`src/rtl/mem_ctrl_pkg.sv`:
```
// Shared definitions for the byte-serial RAM/IO memory controller.
package mem_ctrl_pkg;

   typedef enum logic [1:0] {
      IDLE  = 2'd0,
      READ  = 2'd1,
      WRITE = 2'd2,
      DONE  = 2'd3
   } state_t;

   localparam logic [1:0] SZ_B = 2'd0;
   localparam logic [1:0] SZ_H = 2'd1;
   localparam logic [1:0] SZ_W = 2'd2;

   localparam logic [1:0]  DEF_IO_TAG = 2'b11;
   localparam int unsigned IO_HI      = 17;
   localparam int unsigned IO_LO      = 16;

   localparam logic TRUE  = 1'b1;
   localparam logic FALSE = 1'b0;

   // Byte counter must reach N+1 = 5 for a word read.
   localparam int unsigned CNT_W = 3;

   // Size code 3 is illegal and serviced as a word.
   function automatic logic [CNT_W-1:0] size_bytes(input logic [1:0] size);
      case (size)
         SZ_B:    return CNT_W'(1);
         SZ_H:    return CNT_W'(2);
         SZ_W:    return CNT_W'(4);
         default: return CNT_W'(4);
      endcase
   endfunction

endpackage

```
`src/rtl/mem_ctrl.sv`:
```
// Arbitrates instruction-fetch and LSB requests onto the byte-wide RAM/IO bus,
// serialising 1/2/4-byte accesses and assembling little-endian read words.
module mem_ctrl
   import mem_ctrl_pkg::*;
#(
   parameter int unsigned ADDR_W = 32,
   parameter logic [1:0]  IO_TAG = DEF_IO_TAG
) (
   input  logic              clk,
   input  logic              rst,
   input  logic              rdy,
   input  logic              jp_wrong,
   input  logic              ins_req,
   input  logic [ADDR_W-1:0] ins_addr,
   output logic              ins_done,
   output logic [31:0]       ins,
   input  logic              ls_req,
   input  logic              ls_wr,
   input  logic [ADDR_W-1:0] ls_addr,
   input  logic [1:0]        ls_size,
   input  logic [31:0]       ls_wdata,
   output logic              ls_done,
   output logic [31:0]       ls_rdata,
   input  logic [7:0]        mem_din,
   output logic [7:0]        mem_dout,
   output logic [ADDR_W-1:0] mem_a,
   output logic              mem_wr,
   input  logic              io_buffer_full
);

   state_t              state, state_n;
   logic [CNT_W-1:0]    cnt, cnt_n;
   logic [CNT_W-1:0]    nbytes, nbytes_n;
   logic [ADDR_W-1:0]   base, base_n;
   logic                for_ins, for_ins_n;
   logic [31:0]         wbuf, wbuf_n;
   logic [31:0]         acc, acc_n;

   logic [ADDR_W-1:0]   mem_a_n;
   logic [7:0]          mem_dout_n;
   logic                mem_wr_n;
   logic [31:0]         ins_n, ls_rdata_n;
   logic                ins_done_n, ls_done_n;

   logic                io_stall;
   logic [CNT_W-1:0]    rd_last;
   logic [1:0]          slot;

   // A store into IO space cannot start while the UART buffer is full.
   assign io_stall = ls_wr && (ls_addr[IO_HI:IO_LO] == IO_TAG) && io_buffer_full;
   assign rd_last  = nbytes + CNT_W'(1);
   assign slot     = 2'(cnt - CNT_W'(2));

   // State and output registers; rdy low freezes everything.
   always_ff @(posedge clk or posedge rst) begin
      if (rst) begin
         state    <= IDLE;
         cnt      <= '0;
         nbytes   <= '0;
         base     <= '0;
         for_ins  <= FALSE;
         wbuf     <= '0;
         acc      <= '0;
         mem_a    <= '0;
         mem_dout <= '0;
         mem_wr   <= FALSE;
         ins      <= '0;
         ins_done <= FALSE;
         ls_rdata <= '0;
         ls_done  <= FALSE;
      end else if (rdy) begin
         state    <= state_n;
         cnt      <= cnt_n;
         nbytes   <= nbytes_n;
         base     <= base_n;
         for_ins  <= for_ins_n;
         wbuf     <= wbuf_n;
         acc      <= acc_n;
         mem_a    <= mem_a_n;
         mem_dout <= mem_dout_n;
         mem_wr   <= mem_wr_n;
         ins      <= ins_n;
         ins_done <= ins_done_n;
         ls_rdata <= ls_rdata_n;
         ls_done  <= ls_done_n;
      end
   end

   // Next-state, address sequencing and byte assembly.
   always_comb begin
      state_n    = state;
      cnt_n      = cnt;
      nbytes_n   = nbytes;
      base_n     = base;
      for_ins_n  = for_ins;
      wbuf_n     = wbuf;
      acc_n      = acc;
      mem_a_n    = mem_a;
      mem_dout_n = mem_dout;
      mem_wr_n   = FALSE;
      ins_n      = ins;
      ins_done_n = FALSE;
      ls_rdata_n = ls_rdata;
      ls_done_n  = FALSE;

      case (state)
         IDLE: begin
            if (!jp_wrong) begin
               if (ls_req && !io_stall) begin
                  for_ins_n = FALSE;
                  base_n    = ls_addr;
                  nbytes_n  = size_bytes(ls_size);
                  cnt_n     = CNT_W'(1);
                  mem_a_n   = ls_addr;
                  acc_n     = '0;
                  if (ls_wr) begin
                     wbuf_n     = ls_wdata;
                     mem_dout_n = ls_wdata[7:0];
                     mem_wr_n   = TRUE;
                     state_n    = WRITE;
                  end else begin
                     state_n    = READ;
                  end
               end else if (!ls_req && ins_req) begin
                  for_ins_n = TRUE;
                  base_n    = ins_addr;
                  nbytes_n  = CNT_W'(4);
                  cnt_n     = CNT_W'(1);
                  mem_a_n   = ins_addr;
                  acc_n     = '0;
                  state_n   = READ;
               end
            end
         end

         READ: begin
            if (jp_wrong) begin
               // Flush drops the partial word without signalling done.
               state_n = IDLE;
               cnt_n   = '0;
            end else begin
               cnt_n = cnt + CNT_W'(1);
               if (cnt < nbytes) begin
                  mem_a_n = base + ADDR_W'(cnt);
               end
               // RAM returns byte i two edges after its address was issued.
               if (cnt >= CNT_W'(2)) begin
                  acc_n[{slot, 3'b000} +: 8] = mem_din;
               end
               if (cnt == rd_last) begin
                  cnt_n   = '0;
                  state_n = DONE;
                  if (for_ins) begin
                     ins_n      = acc_n;
                     ins_done_n = TRUE;
                  end else begin
                     ls_rdata_n = acc_n;
                     ls_done_n  = TRUE;
                  end
               end
            end
         end

         WRITE: begin
            // Committed stores run to completion regardless of jp_wrong.
            if (cnt < nbytes) begin
               mem_a_n    = base + ADDR_W'(cnt);
               mem_dout_n = wbuf[{cnt[1:0], 3'b000} +: 8];
               mem_wr_n   = TRUE;
               cnt_n      = cnt + CNT_W'(1);
            end else begin
               ls_done_n = TRUE;
               cnt_n     = '0;
               state_n   = DONE;
            end
         end

         DONE: begin
            state_n = IDLE;
            cnt_n   = '0;
         end

         default: begin
            state_n = IDLE;
            cnt_n   = '0;
         end
      endcase
   end

endmodule

```
`config.mk`:
```
export PLATFORM = ihp-sg13g2
export DESIGN_NAME = mem_ctrl
export DESIGN_NICKNAME = d
export VERILOG_FILES = /design/src/rtl/mem_ctrl_pkg.sv /design/src/rtl/mem_ctrl.sv
export SDC_FILE = /design/constraint.sdc
export NUM_CORES = 1
export LEC_CHECK = 0
export BUFFER_PORTS_ARGS = -buffer_cell sg13g2_buf_2
export CAP_MARGIN = 20
export CORE_MARGIN = 22
export CORE_UTILIZATION = 60
export CTS_CLUSTER_SIZE = 4
export DETAILED_ROUTE_END_ITERATION = 8
export PLACE_DENSITY = 0.85
export SETUP_SLACK_MARGIN = 0.05
export SYNTH_ARGS = -nofsm -noshare
export SYNTH_HDL_FRONTEND = slang
export SYNTH_SLANG_ARGS = --single-unit
```
`constraint.sdc`:
```
create_clock -name clk -period 7 [get_ports clk]
set_clock_uncertainty 0.05 [all_clocks]
set_input_delay 0 -clock clk [delete_from_list [all_inputs] [get_ports clk]]
set_output_delay 0 -clock clk [all_outputs]
set_load 0.005 [all_outputs]
```
After elaboration in Yosys (flattened, before gate mapping)
Index checks and enable logic that the tools add are counted.
{ "word_totals": {"register_bits": 212, "latchBits": 0, "ram_bits": 0, "romBits": 0, "input_bits": 114, "output_inout_bits": 107, "elab_cells": 113, "mem_count": 0} }
{ "op_classes": {"n_addsub": 5, "n_mul": 0, "n_div": 0, "n_lt_le_gt_ge": 2, "eq_ne": 14, "shift": 3, "muxes": 52, "n_bitwise": 2, "reduce_logical": 21} }
{ "ops": {"columns": ["operator", "n"], "rows": [
  ["$mux 32", 10],
  ["$pmux 32 s3", 1],
  ["$pmux 32 s2", 1],
  ["$add 32x3->32", 1],
  ["$bwmux 32", 1],
  ["$mux 8", 4],
  ["$shift 8x7->32 const A", 1],
  ["$shiftx 32x6->8", 1],
  ["$shiftx 8x7->32", 1],
  ["$reduce_and 5->1", 6],
  ["$mux 3", 8],
  ["$pmux 8 s2", 1],
  ["$mux 1", 14],
  ["$mux 2", 7],
  ["$ne 2x2->1 const B", 6],
  ["$pmux 3 s4", 1],
  ["$pmux 2 s4", 1],
  ["$neg 5->7", 1],
  ["$add 3x1->3 const B", 2],
  ["$eq 2x2->1 const B", 3],
  ["$ne 3x3->1 const B", 2],
  ["$pmux 3 s2", 1],
  ["$reduce_and 6->1", 1],
  ["$reduce_bool 2->1", 3],
  ["other kinds (13)", 21]
]} }

Logic depth before layout (Yosys ltp)
Gate-level depths: netlist of run 1.
{ "logic_depth": {"ltp_word": 8, "depth_mapped": 10, "depth_no_buf": 6} }

Least setup slack after synthesis of run 1
Ideal clock, no wire load.
{ "synth_timing": {"path_kind": "register -> register", "start": "register base[5]", "end": "register mem_a[25]", "arrival_time_ns": 1.234, "required_time_ns": 6.822, "slack_ns": 5.588, "path_stages_with_launch": 9, "synth_period_minus_slack_ns": 1.412, "path_cell_list": "dfrbpq_1 nand3_1 nor4_2 and4_1 buf_8 buf_16 nand4_1 xor2_1 o21ai_1"} }
{ "synth_between": {"elab_chain_cells": 4} }
{ "synth_lines": {"columns": ["item", "line", "source"], "rows": [
  ["from (decl)", "mem_ctrl.sv:34", "logic [ADDR_W-1:0] base, base_n;"],
  ["from (signal assigned)", "mem_ctrl.sv:75", "base <= base_n;"],
  ["$add 32x3->32 (*)", "mem_ctrl.sv:144, mem_ctrl.sv:167", null],
  ["$mux 32 (*)", "mem_ctrl.sv:143, mem_ctrl.sv:166", null],
  ["$mux 32", "mem_ctrl.sv:137", "if (jp_wrong) begin"],
  ["$pmux 32 s3 (*)", "mem_ctrl.sv:106", "case (state)"],
  ["to (signal assigned)", "mem_ctrl.sv:79", "mem_a <= mem_a_n;"],
  ["to (decl)", "mem_ctrl.sv:26", "output logic [ADDR_W-1:0] mem_a,"]
]} }
Mark *: on every way between the ends. The rest lies on a longest branch, timed or not. The select of a mux whose other input is x is not followed.
A chain may end at the register's enable or synchronous reset.

Worst setup path in the final report of run 1
{ "layout_timing": {"start": "input port ls_wr", "end": "register mem_a[7]"} }
{ "layout_between": {"elab_chain_cells": 7} }
{ "layout_lines": {"columns": ["item", "line", "source"], "rows": [
  ["from (decl)", "mem_ctrl.sv:18", "input logic ls_wr,"],
  ["$logic_and 1x1->1 (*) (2 in series)", "mem_ctrl.sv:50", "assign io_stall = ls_wr && (ls_addr[IO_HI:IO_LO] == IO_TAG) && io_buffer_full;"],
  ["$logic_not 1->1 (*)", "mem_ctrl.sv:109", "if (ls_req && !io_stall) begin"],
  ["$logic_and 1x1->1 (*)", "mem_ctrl.sv:109", null],
  ["$mux 32", "mem_ctrl.sv:109", null],
  ["$mux 32", "mem_ctrl.sv:108", "if (!jp_wrong) begin"],
  ["$pmux 32 s3", "mem_ctrl.sv:106", null]
]} }
Marked as above.

==> reports/metrics.cfg, run 1 <==
[status]
status=finished, final reports clean

[route]
dr_wl_metal3_um=18000
dr.pass1.iters=4
avgViaCountPerCell=6.62
dr_wl_metal4_um=2680
wl_per_cell_um=35.5
wl_metal2_um=24500
drc=0
first_iter_violations=519
vias=8420
ant_nets=0
wirelength_um=45100

[final_layout]
final_cell_mix=buf_2, mux2_1, dfrbpq_1
final_core_util_pct=82.4
fin_nets=1384
fin_area_um2=25100
instances_no_fill=1271
final_common_cell=buf_2
area_growth_pct=35.8
antenna_cells=0
layout-drive-gt1-share_pct=22.9

[setup_path]
critPathMaxFanout=8
crit_arrival_ns=2.51
worst-path-buf-inv=6
required_ns=7.15
start_kind=input pin
critPathLaunch=ls_wr
max_stage_delay_ns=0.36
crit_type=input pin to flip-flop
crit_family=buffers and inverters
crit_slowest_cell=dlygate4sd3_1
cp_common_cell=buf_1
path_cells=dlygate4sd3_1, buf_2, nand4_1, a21oi_1, nor2_1, nor2_1, buf_1, buf_1, buf_1, buf_1, mux2_1
end_kind=flip-flop
r2r_start=cnt[1]

[clock_tree]
numCtsBuffers=62
hold_buffers=116
clk_latency_ns=0.32
cts.clk_slew.worst_paths_ns=0.02
cts.path.max_buffers=3
postCtsSetupRepairBufs=0
htreeDepth=3
cts_resized=0
cts_tree=built
cts-root-buf=buf_8
cts.sinks=212

[power_and_ir_drop]
powerDensity_nw_per_um2=203
vdd_drop_max_uv=2840
power_leakage_nw=615
totalPowerFinal_mw=5.10

[timing]
slew_headroom_pct=81.8
finalSetupTns_ns=0
fin_crit_ns=2.36
worst_hold_slack_ns=0.0217
clock.fmax_ghz=0.425
timing_hold_violations_final=0
rsz0062_at_grt=false
setup_viol=0
drv_fanout=0
final_max_slew_viol_count=0
post-route-period-util_pct=33.6
worst_slew_pin_slew_ns=0.455
setup_ws_ns=4.64

[synthesis]
avgSynthCellArea_um2=21.9
synth_cell_types=31
syn_nets=957
synthTopCellsByArea=dfrbpq_1, mux2_1, o21ai_1, nand2_1, xor2_1
synth_top_area_share_pct=56.2
yosys.area.top_type=dfrbpq_1
ys_seq_elements=212
syn_area_um2=18500
syn-instance-count=843
seq_area_frac_synth_pct=56.2
yosys_warnings=1

[place]
dp_slack_ns=4.87
dp.cells=1090
placed_area_um2=20500
gp_congestion=0.578
hpwl_um=28500
io_buffers=220

[floorplan]
tapCellCount=0
ioPinCount=221
die_height_um=220
core_um2=30500
die_w_um=220
initial_utilization_pct=60.7
rows=46
dieArea_um2=48200

[global_routing]
grt_use_total_pct=12.2
grt_max_degree=9
first_global_vias=8638
grt_pass1_wl_um=67300
antenna_found_initial=0
overflow=0

[hold_path]
min_from=ins_addr[4]
hold_path_class=input pin to flip-flop

[flow_run]
max_cap_violations=0

cell type report:
class | instances | area (µm²)
repair buffers | 420 | 4500
fillers | 919 | 5350
inverters | 14 | 76.2
flip-flops and latches | 212 | 10400
multi-input cells | 560 | 7400
clock buffers | 65 | 2750
worst register-to-register path, stage delays in order (launching register included):
cell and delay, ns:
dfrbpq_1 0.25, buf_1 0.17, a22oi_1 0.12, o21ai_1 0.38
and4_1 0.33, buf_1 0.23, buf_1 0.18, nand4_1 0.18
xor2_1 0.14, o21ai_1 0.13
Yosys cell counts:
library cell and count:
dfrbpq_1 212, mux2_1 212, nand2_1 86, o21ai_1 79, buf_1 27, xor2_1 25, a22oi_1 23, nand3_1 18
nor2_1 18, buf_2 17, inv_1 14, nand4_1 14, a21oi_1 13, xnor2_1 11, and2_1 9, nand2b_1 9
nor2b_1 9, mux4_1 8, buf_8 7, nor3_1 7, buf_4 5, a21o_1 3, and3_1 3, mux2_2 3
or2_1 3, and4_1 2, nor2_2 2, buf_16 1, nor4_1 1, nor4_2 1, or4_1 1
logic make-up (layout without fill, tap and decap cells):
kind of cell	Yosys count	count (layout)	synth area share, %
mux	223	223	22.8
compound gates	118	118	6.07
simple gates	183	183	8.34
flops	212	212	56.2
buf+inv	71	499	3.84
xor+xnor	36	36	2.83
power by group:
group,internal [mW],switching (mW)
clock network,1.24,0.465
registers,2.18,0.200
logic,0.540,0.473
path summary, 6_finish.rpt:
path | slack (ns) | depth (start not counted) | end
setup / recovery | 4.64 | 11 | mem_a[7]
hold / removal | 0.02 | 5 | mem_a[4]
setup reg to reg | 4.70 | 9 | mem_a[24]
hold reg to reg | 0.23 | 2 | acc[21]
max in group asynchronous | 5.50 | 7 | base[15]
min in group asynchronous | 0.38 | 3 | ls_rdata[5]
routing by layer:
layer	track usage (%)	up-vias	part of all wire [%]
Metal2	33.1	4006	54
Metal1	-	4032	-
Metal3	17.2	380	40
Metal4	0.635	2	5.9
Metal5	0	-	0.0089
state kept, by name (all words and copies together) (netlist names):
name	cells
for_ins	1
ls_done	1
acc	32
ins_done	1
state	2
wbuf	32
mem_dout	8
ls_rdata	32
ins	32
cnt	3
mem_wr	1
mem_a	32
nbytes	3
base	32
Note: power is estimated with default switching activity, not from simulation.
==> inputs of run 2 (changes only) <==
Settings changed: ABC_AREA set to 1, CORE_UTILIZATION 60 to 55, PLACE_DENSITY 0.85 to 0.79.
Clock period 7 ns to 2.35 ns, I/O delays scaled along.
==> reports/metrics.cfg, run 2 <==
[timing]
post-route-period-util_pct=95.3
slew_headroom_pct=81.7  ; -0.11 points
setup_viol=0  ; unchanged
worst_slew_pin_slew_ns=0.458  ; +0.00284 ns
timing_hold_violations_final=0  ; unchanged
clock.fmax_ghz=0.447
finalSetupTns_ns=0  ; unchanged
fin_crit_ns=2.24
drv_fanout=0  ; unchanged
rsz0062_at_grt=true
final_max_slew_viol_count=0  ; unchanged

[floorplan]
die_w_um=227  ; +3.5%
ioPinCount=221  ; unchanged
dieArea_um2=51600  ; +7.1%
initial_utilization_pct=55.6  ; -5.1 points
tapCellCount=0  ; unchanged
core_um2=33200  ; +8.9%
rows=48  ; +4.3%
die_height_um=227  ; +3.5%

[synthesis]
yosys_warnings=1  ; unchanged
avgSynthCellArea_um2=16.2  ; -26%
ys_seq_elements=212  ; unchanged
synth-main-ff-cell=dfrbpq_1
syn_area_um2=18500  ; -0.21%
seq_area_frac_synth_pct=56.3  ; +0.12 points
synthTopCellsByCount=o21ai_1, dfrbpq_1, nand2_1, inv_1, buf_1
yosys.area.top_type=dfrbpq_1
synthTopCellsByArea=dfrbpq_1, o21ai_1, nand2_1, inv_1, a21oi_1
yosysMostFrequentCell=o21ai_1
synth_top_area_share_pct=56.3  ; +0.12 points
synth_cell_types=26  ; -16%
syn-instance-count=1140  ; +35%
syn_nets=1254  ; +31%

[final_layout]
final_common_cell=o21ai_1
antenna_cells=0  ; unchanged
layout-drive-gt1-share_pct=19.3  ; -3.6 points
fin_nets=1736  ; +25%
area_growth_pct=39.3
final_cell_mix=o21ai_1, buf_2, dfrbpq_1
instances_no_fill=1623  ; +28%

[place]
hpwl_um=31400  ; +10%
gp_congestion=0.586  ; +1.4%
dp.cells=1424  ; +31%
io_buffers=220  ; unchanged

[power_and_ir_drop]
powerDensity_nw_per_um2=612  ; +200%
power_leakage_nw=730  ; +19%
vdd_drop_max_uv=7940  ; +180%

[route]
ant_nets=0  ; unchanged
dr_wl_metal4_um=2910  ; +8.5%
dr_wl_metal3_um=19300  ; +7.1%
avgViaCountPerCell=6.29  ; -5.1%
vias=10200  ; +21%
drc=0  ; unchanged
wirelength_um=46600  ; +3.1%
wl_metal2_um=24400  ; -0.45%
first_iter_violations=701  ; +35%
wl_per_cell_um=28.7  ; -19%
dr.pass1.iters=5  ; +1

[global_routing]
grt_use_total_pct=11.6  ; -0.64 points
grt_pass1_wl_um=70000  ; +4.0%
overflow=0  ; unchanged
first_global_vias=9917  ; +15%
antenna_found_initial=0  ; unchanged
grt_max_degree=9  ; unchanged

[hold_path]
whs_path_depth=3  ; -2
hold_path_class=input pin to flip-flop

[clock_tree]
numCtsBuffers=62  ; unchanged
cts_tree=built
cts-root-buf=buf_8
clk_latency_ns=0.32  ; about the same
htreeDepth=3  ; unchanged
cts.clk_slew.worst_paths_ns=0.02  ; about the same
cts.path.max_buffers=3  ; unchanged
cts.sinks=212  ; unchanged

[setup_path]
end_kind=flip-flop
crit_end=mem_a[28]
r2r_start=cnt[0]
critPathMaxFanout=8  ; unchanged
rrSetupSlack_ns=0.11  ; -4.59 ns
crit_arrival_ns=2.37  ; -0.14 ns
worstRegToRegCells=19  ; +10
crit_type=flip-flop to flip-flop
required_ns=2.48  ; -4.67 ns
critPathLaunch=cnt[0]
start_kind=flip-flop
worst_r2r_endpoint=mem_a[28]

[flow_run]
max_cap_violations=0  ; unchanged

[status]
status=finished, final reports clean

==> run 2: cell types whose count changed in the layout (fill, tap and decap cells not counted), sizes merged, moves of 36 or more <==
cell    delta
a21oi     +54
nand2     +99
mux2     -184
inv      +106
o21ai    +167
buf       +75
nand3b    +36
==> run 2: cell type report <==
type / instances / area (µm²)
inverters: 120 / 657
fillers: 1216 / 7460
multi-input cells: 734 / 6840
repair buffers: 492 / 5070
flip-flops and latches: 212 / 10400
clock buffers: 65 / 2750
==> run 2: cell families after synthesis <==
kind of cell / after synthesis / synth area share, %
buffers and inverters: 194 / 6.68
xor gates and xnor gates: 12 / 0.944
and+or+nand+nor: 348 / 15.8
AOI/OAI and AO/OA: 343 / 17.2
muxes: 31 / 3.05
DFF: 212 / 56.3
==> run 2: repair_timing <==
| action | CTS | global route |
|---|---|---|
| setup endpoints to repair | 10 | 10 |
| endpoints found under the hold margin | 115 | 0 |
| hold buffers | 113 | 0 |
| pin swaps | 3 | 9 |
| setup buffers | 5 | 16 |
| resized for setup | 0 | 4 |
| cloned | 0 | 0 |
==> run 2: routing by layer <==
| layer | global-route usage [%] | vias up | part of all wire (%) |
|---|---|---|---|
| Metal1 | - | 4938 | - |
| Metal5 | 0 | - | 0.028 |
| Metal3 | 17.0 | 438 | 41 |
| Metal2 | 30.2 | 4822 | 52 |
| Metal4 | 0.916 | 4 | 6.2 |
==> run 2: worst min-delay path by stage <==
stage,from,endpoint,slack (ns)
after CTS,ls_addr[15],mem_a[15],0.002
final,mem_din[4],ins[20],0.02
after global placement,ls_size[0],nbytes[1],0.13
after detailed placement,ls_size[0],nbytes[1],0.13
after floorplan,rdy,ins_done,0.03
after global routing,ins_addr[3],mem_a[3],0.02
==> run 2: power breakdown <==
group	switching, mW	internal (mW)
Combinational	1.92	1.44
Clock	1.38	3.71
Sequential	0.536	6.75
Total	3.84	11.9
==> run 2: critical path, cell delays in order (launching register included) <==
cell and delay [ns]:
dfrbpq_2 0.20, nand2_2 0.07, o21ai_1 0.18, nand2_2 0.09, nand2_2 0.04, nand4_1 0.09
buf_2 0.11, nor3_2 0.10, nand4_1 0.10, buf_2 0.12, nor3_2 0.19, nand4_1 0.14
buf_4 0.12, nor3_2 0.09, buf_8 0.11, buf_1 0.07, nand3b_1 0.08, nand3_1 0.05
nand2_1 0.06, o21ai_1 0.04
==> run 2: stage by stage <==
stage | setup WS [ns] | instance area [µm²] | hold WS (ns) | util [%] | power, mW
6_report | 0.111 | 25700 | 0.0155 | 77.5 | 15.7
5_1_grt | -0.0499 | 25700 | 0.0172 | 77.5 | 16.3
4_1_cts | 0.115 | 25600 | 0.00162 | 77.1 | 15.6
3_5_place_dp | -0.154 | 20900 | 0.129 | 63.1 | 10.3
3_3_place_gp | -0.0626 | 20900 | 0.127 | 63.1 | 10.2
2_1_floorplan | 0.271 | 18500 | 0.0309 | - | 9.09
==> inputs of run 3 (changes only) <==
Settings changed: BUFFER_PORTS_ARGS -buffer_cell sg13g2_buf_2 to -buffer_cell sg13g2_buf_4, CAP_MARGIN 20 to not set, CELL_PAD_IN_SITES_DETAIL_PLACEMENT set to 0, CELL_PAD_IN_SITES_GLOBAL_PLACEMENT set to 1, CORE_UTILIZATION 55 to 44.
==> reports/metrics.cfg, run 3 (synthesized netlist as in run 2, its figures left out) <==
[status]
status=complete, but fails checks
violations=hold timing

[global_routing]
antenna_found_initial=0  ; unchanged
first_global_vias=9698  ; -2.2%
overflow=0  ; unchanged
grt_pass1_wl_um=67900  ; -3.1%
grt_use_total_pct=9.41  ; -2.2 points
grt_max_degree=9  ; unchanged

[route]
dr_wl_metal4_um=806  ; -72%
avgViaCountPerCell=5.79  ; -7.8%
first_iter_violations=428  ; -39%
vias=9380  ; -8.1%
drc=0  ; unchanged
wl_per_cell_um=27.5  ; -4.1%
wl_metal2_um=24200  ; -0.75%
ant_nets=0  ; unchanged
dr.pass1.iters=5  ; unchanged
wirelength_um=44500  ; -4.4%
dr_wl_metal3_um=19500  ; +1.3%

[final_layout]
regArea_um2=10400  ; about the same
area_growth_pct=45.7
layout-drive-gt1-share_pct=19.3  ; about the same
multi_input_area_um2=6840  ; unchanged
fin_nets=1732  ; -0.23%
final_cell_mix=o21ai_1, buf_4, dfrbpq_1
nFillCells=2013  ; +66%
final_core_util_pct=64.4  ; -13 points
antenna_cells=0  ; unchanged
instances_no_fill=1619  ; -0.25%
final_common_cell=o21ai_1

[clock_tree]
cts.sinks=212  ; unchanged
cts.path.max_buffers=3  ; unchanged
clk_latency_ns=0.33  ; about the same
cts.clk_slew.worst_paths_ns=0.02  ; about the same
cts-root-buf=buf_8
numCtsBuffers=62  ; unchanged
htreeDepth=3  ; unchanged
cts_tree=built

[floorplan]
initial_utilization_pct=44.2  ; -11 points
die_height_um=249  ; +9.5%
die_w_um=249  ; +9.5%
tapCellCount=0  ; unchanged
rows=54  ; +13%
core_um2=41700  ; +26%
dieArea_um2=61900  ; +20%
ioPinCount=221  ; unchanged

[power_and_ir_drop]
power_leakage_nw=1180  ; +62%
swShare_pct=23.6  ; -0.81 points
totalPowerFinal_mw=15.9  ; +1.3%
p_sw_mw=3.76  ; -2.1%
vdd_drop_max_uv=14100  ; +77%
combPwrFrac_pct=22.2  ; +0.8 points
seqPwrFrac_pct=45.8  ; -0.5 points
pwr-share-clk_pct=32.1  ; -0.2 points
powerDensity_nw_per_um2=592  ; -3.2%
internal_power_mw=12.2  ; +2.3%

[timing]
drv_fanout=0  ; unchanged
fin_crit_ns=2.15  ; -0.0843 ns
worst_hold_slack_ns=-0.00148  ; -0.0170 ns
final_max_slew_viol_count=0  ; unchanged
clock.fmax_ghz=0.464  ; +3.9%
timing_hold_violations_final=1  ; +1
worst_slew_pin_slew_ns=0.486  ; +0.0276 ns
slew_headroom_pct=80.6  ; -1.1 points
post-route-period-util_pct=91.7  ; -3.6 points
setup_viol=0  ; unchanged
finalSetupTns_ns=0  ; unchanged
rsz0062_at_grt=true

[flow_run]
max_cap_violations=0  ; unchanged

[hold_path]
hold_path_class=input pin to flip-flop

[setup_path]
required_ns=2.49  ; about the same
crit_type=flip-flop to flip-flop
start_kind=flip-flop
critPathMaxFanout=4  ; -4
crit_arrival_ns=2.30  ; -0.07 ns
end_kind=flip-flop

[place]
io_buffers=220  ; unchanged
gp_congestion=0.557  ; -4.9%
dp.cells=1428  ; +0.28%
hpwl_um=33400  ; +6.2%

-- run 3: metrics by stage --
| stage | instance area, µm² | setup slack, ns | hold WS, ns |
|---|---|---|---|
| global route | 26900 | -0.00630 | 0.00687 |
| floorplan | 18500 | 0.271 | 0.0309 |
| finish | 26900 | 0.195 | -0.00148 |
| global placement | 22100 | 0.0439 | 0.123 |
| detailed placement | 22100 | -0.0290 | 0.127 |
| CTS | 26800 | 0.0559 | 0.000339 |
-- run 3: routing by layer --
layer,share of wire (%),track usage (%)
Metal4,1.8,0.163
Metal5,0.0090,0
Metal2,54,23.8
Metal3,44,14.7
-- run 3: power by group through the flow --
| stage | clock network [mW] | registers [mW] | logic, mW |
|---|---|---|---|
| final | 5.11 | 7.30 | 3.53 |
| after global routing | 5.27 | 7.41 | 3.94 |
| after CTS | 5.12 | 7.29 | 3.55 |
| after detailed placement | 0 | 7.30 | 3.40 |
| after global placement | 0 | 7.31 | 3.34 |
| after floorplan | 0 | 7.16 | 1.92 |
-- run 3: repair_timing --
item / CTS / global route
setup buffers: 1 / 7
resized for setup: 0 / 5
pin swaps: 1 / 3
hold endpoints to repair: 147 / 0
hold buffers: 118 / 0
setup endpoints to repair: 5 / 16
-- run 3: worst paths after layout --
check                      slack, ns  depth (start not counted)   endpoint         start
max                             0.20                         17  mem_a[22]       base[0]
min                           -0.001                          3   base[10]  ins_addr[10]
max reg2reg                     0.20                         17  mem_a[22]       base[0]
min reg2reg                     0.24                          2     ins[9]        ins[9]
max in group asynchronous       1.17                          6   mem_a[3]           rst
min in group asynchronous       0.37                          4   wbuf[11]           rst
-- run 3: critical path, stage by stage, from the launching register on --
cell and delay, ns:
dfrbpq_1 0.20, nand2_2 0.08, o21ai_1 0.17, nand2_2 0.08
nand2_2 0.04, nand4_1 0.18, nor3_2 0.14, nand4_1 0.13
buf_2 0.11, nor3_2 0.08, buf_2 0.13, nand2_2 0.09
nor2b_2 0.09, nand3_1 0.14, nor2b_1 0.10, xnor2_1 0.10
o21ai_1 0.07, o21ai_1 0.04
-- run 3: final cells by class --
type                            instances  area share (%)
Sequential cell                       212            38.6
Clock buffer                           65            10.2
Timing Repair Buffer                  488            23.3
Inverter                              120            2.44
Multi-Input combinational cell        734            25.4
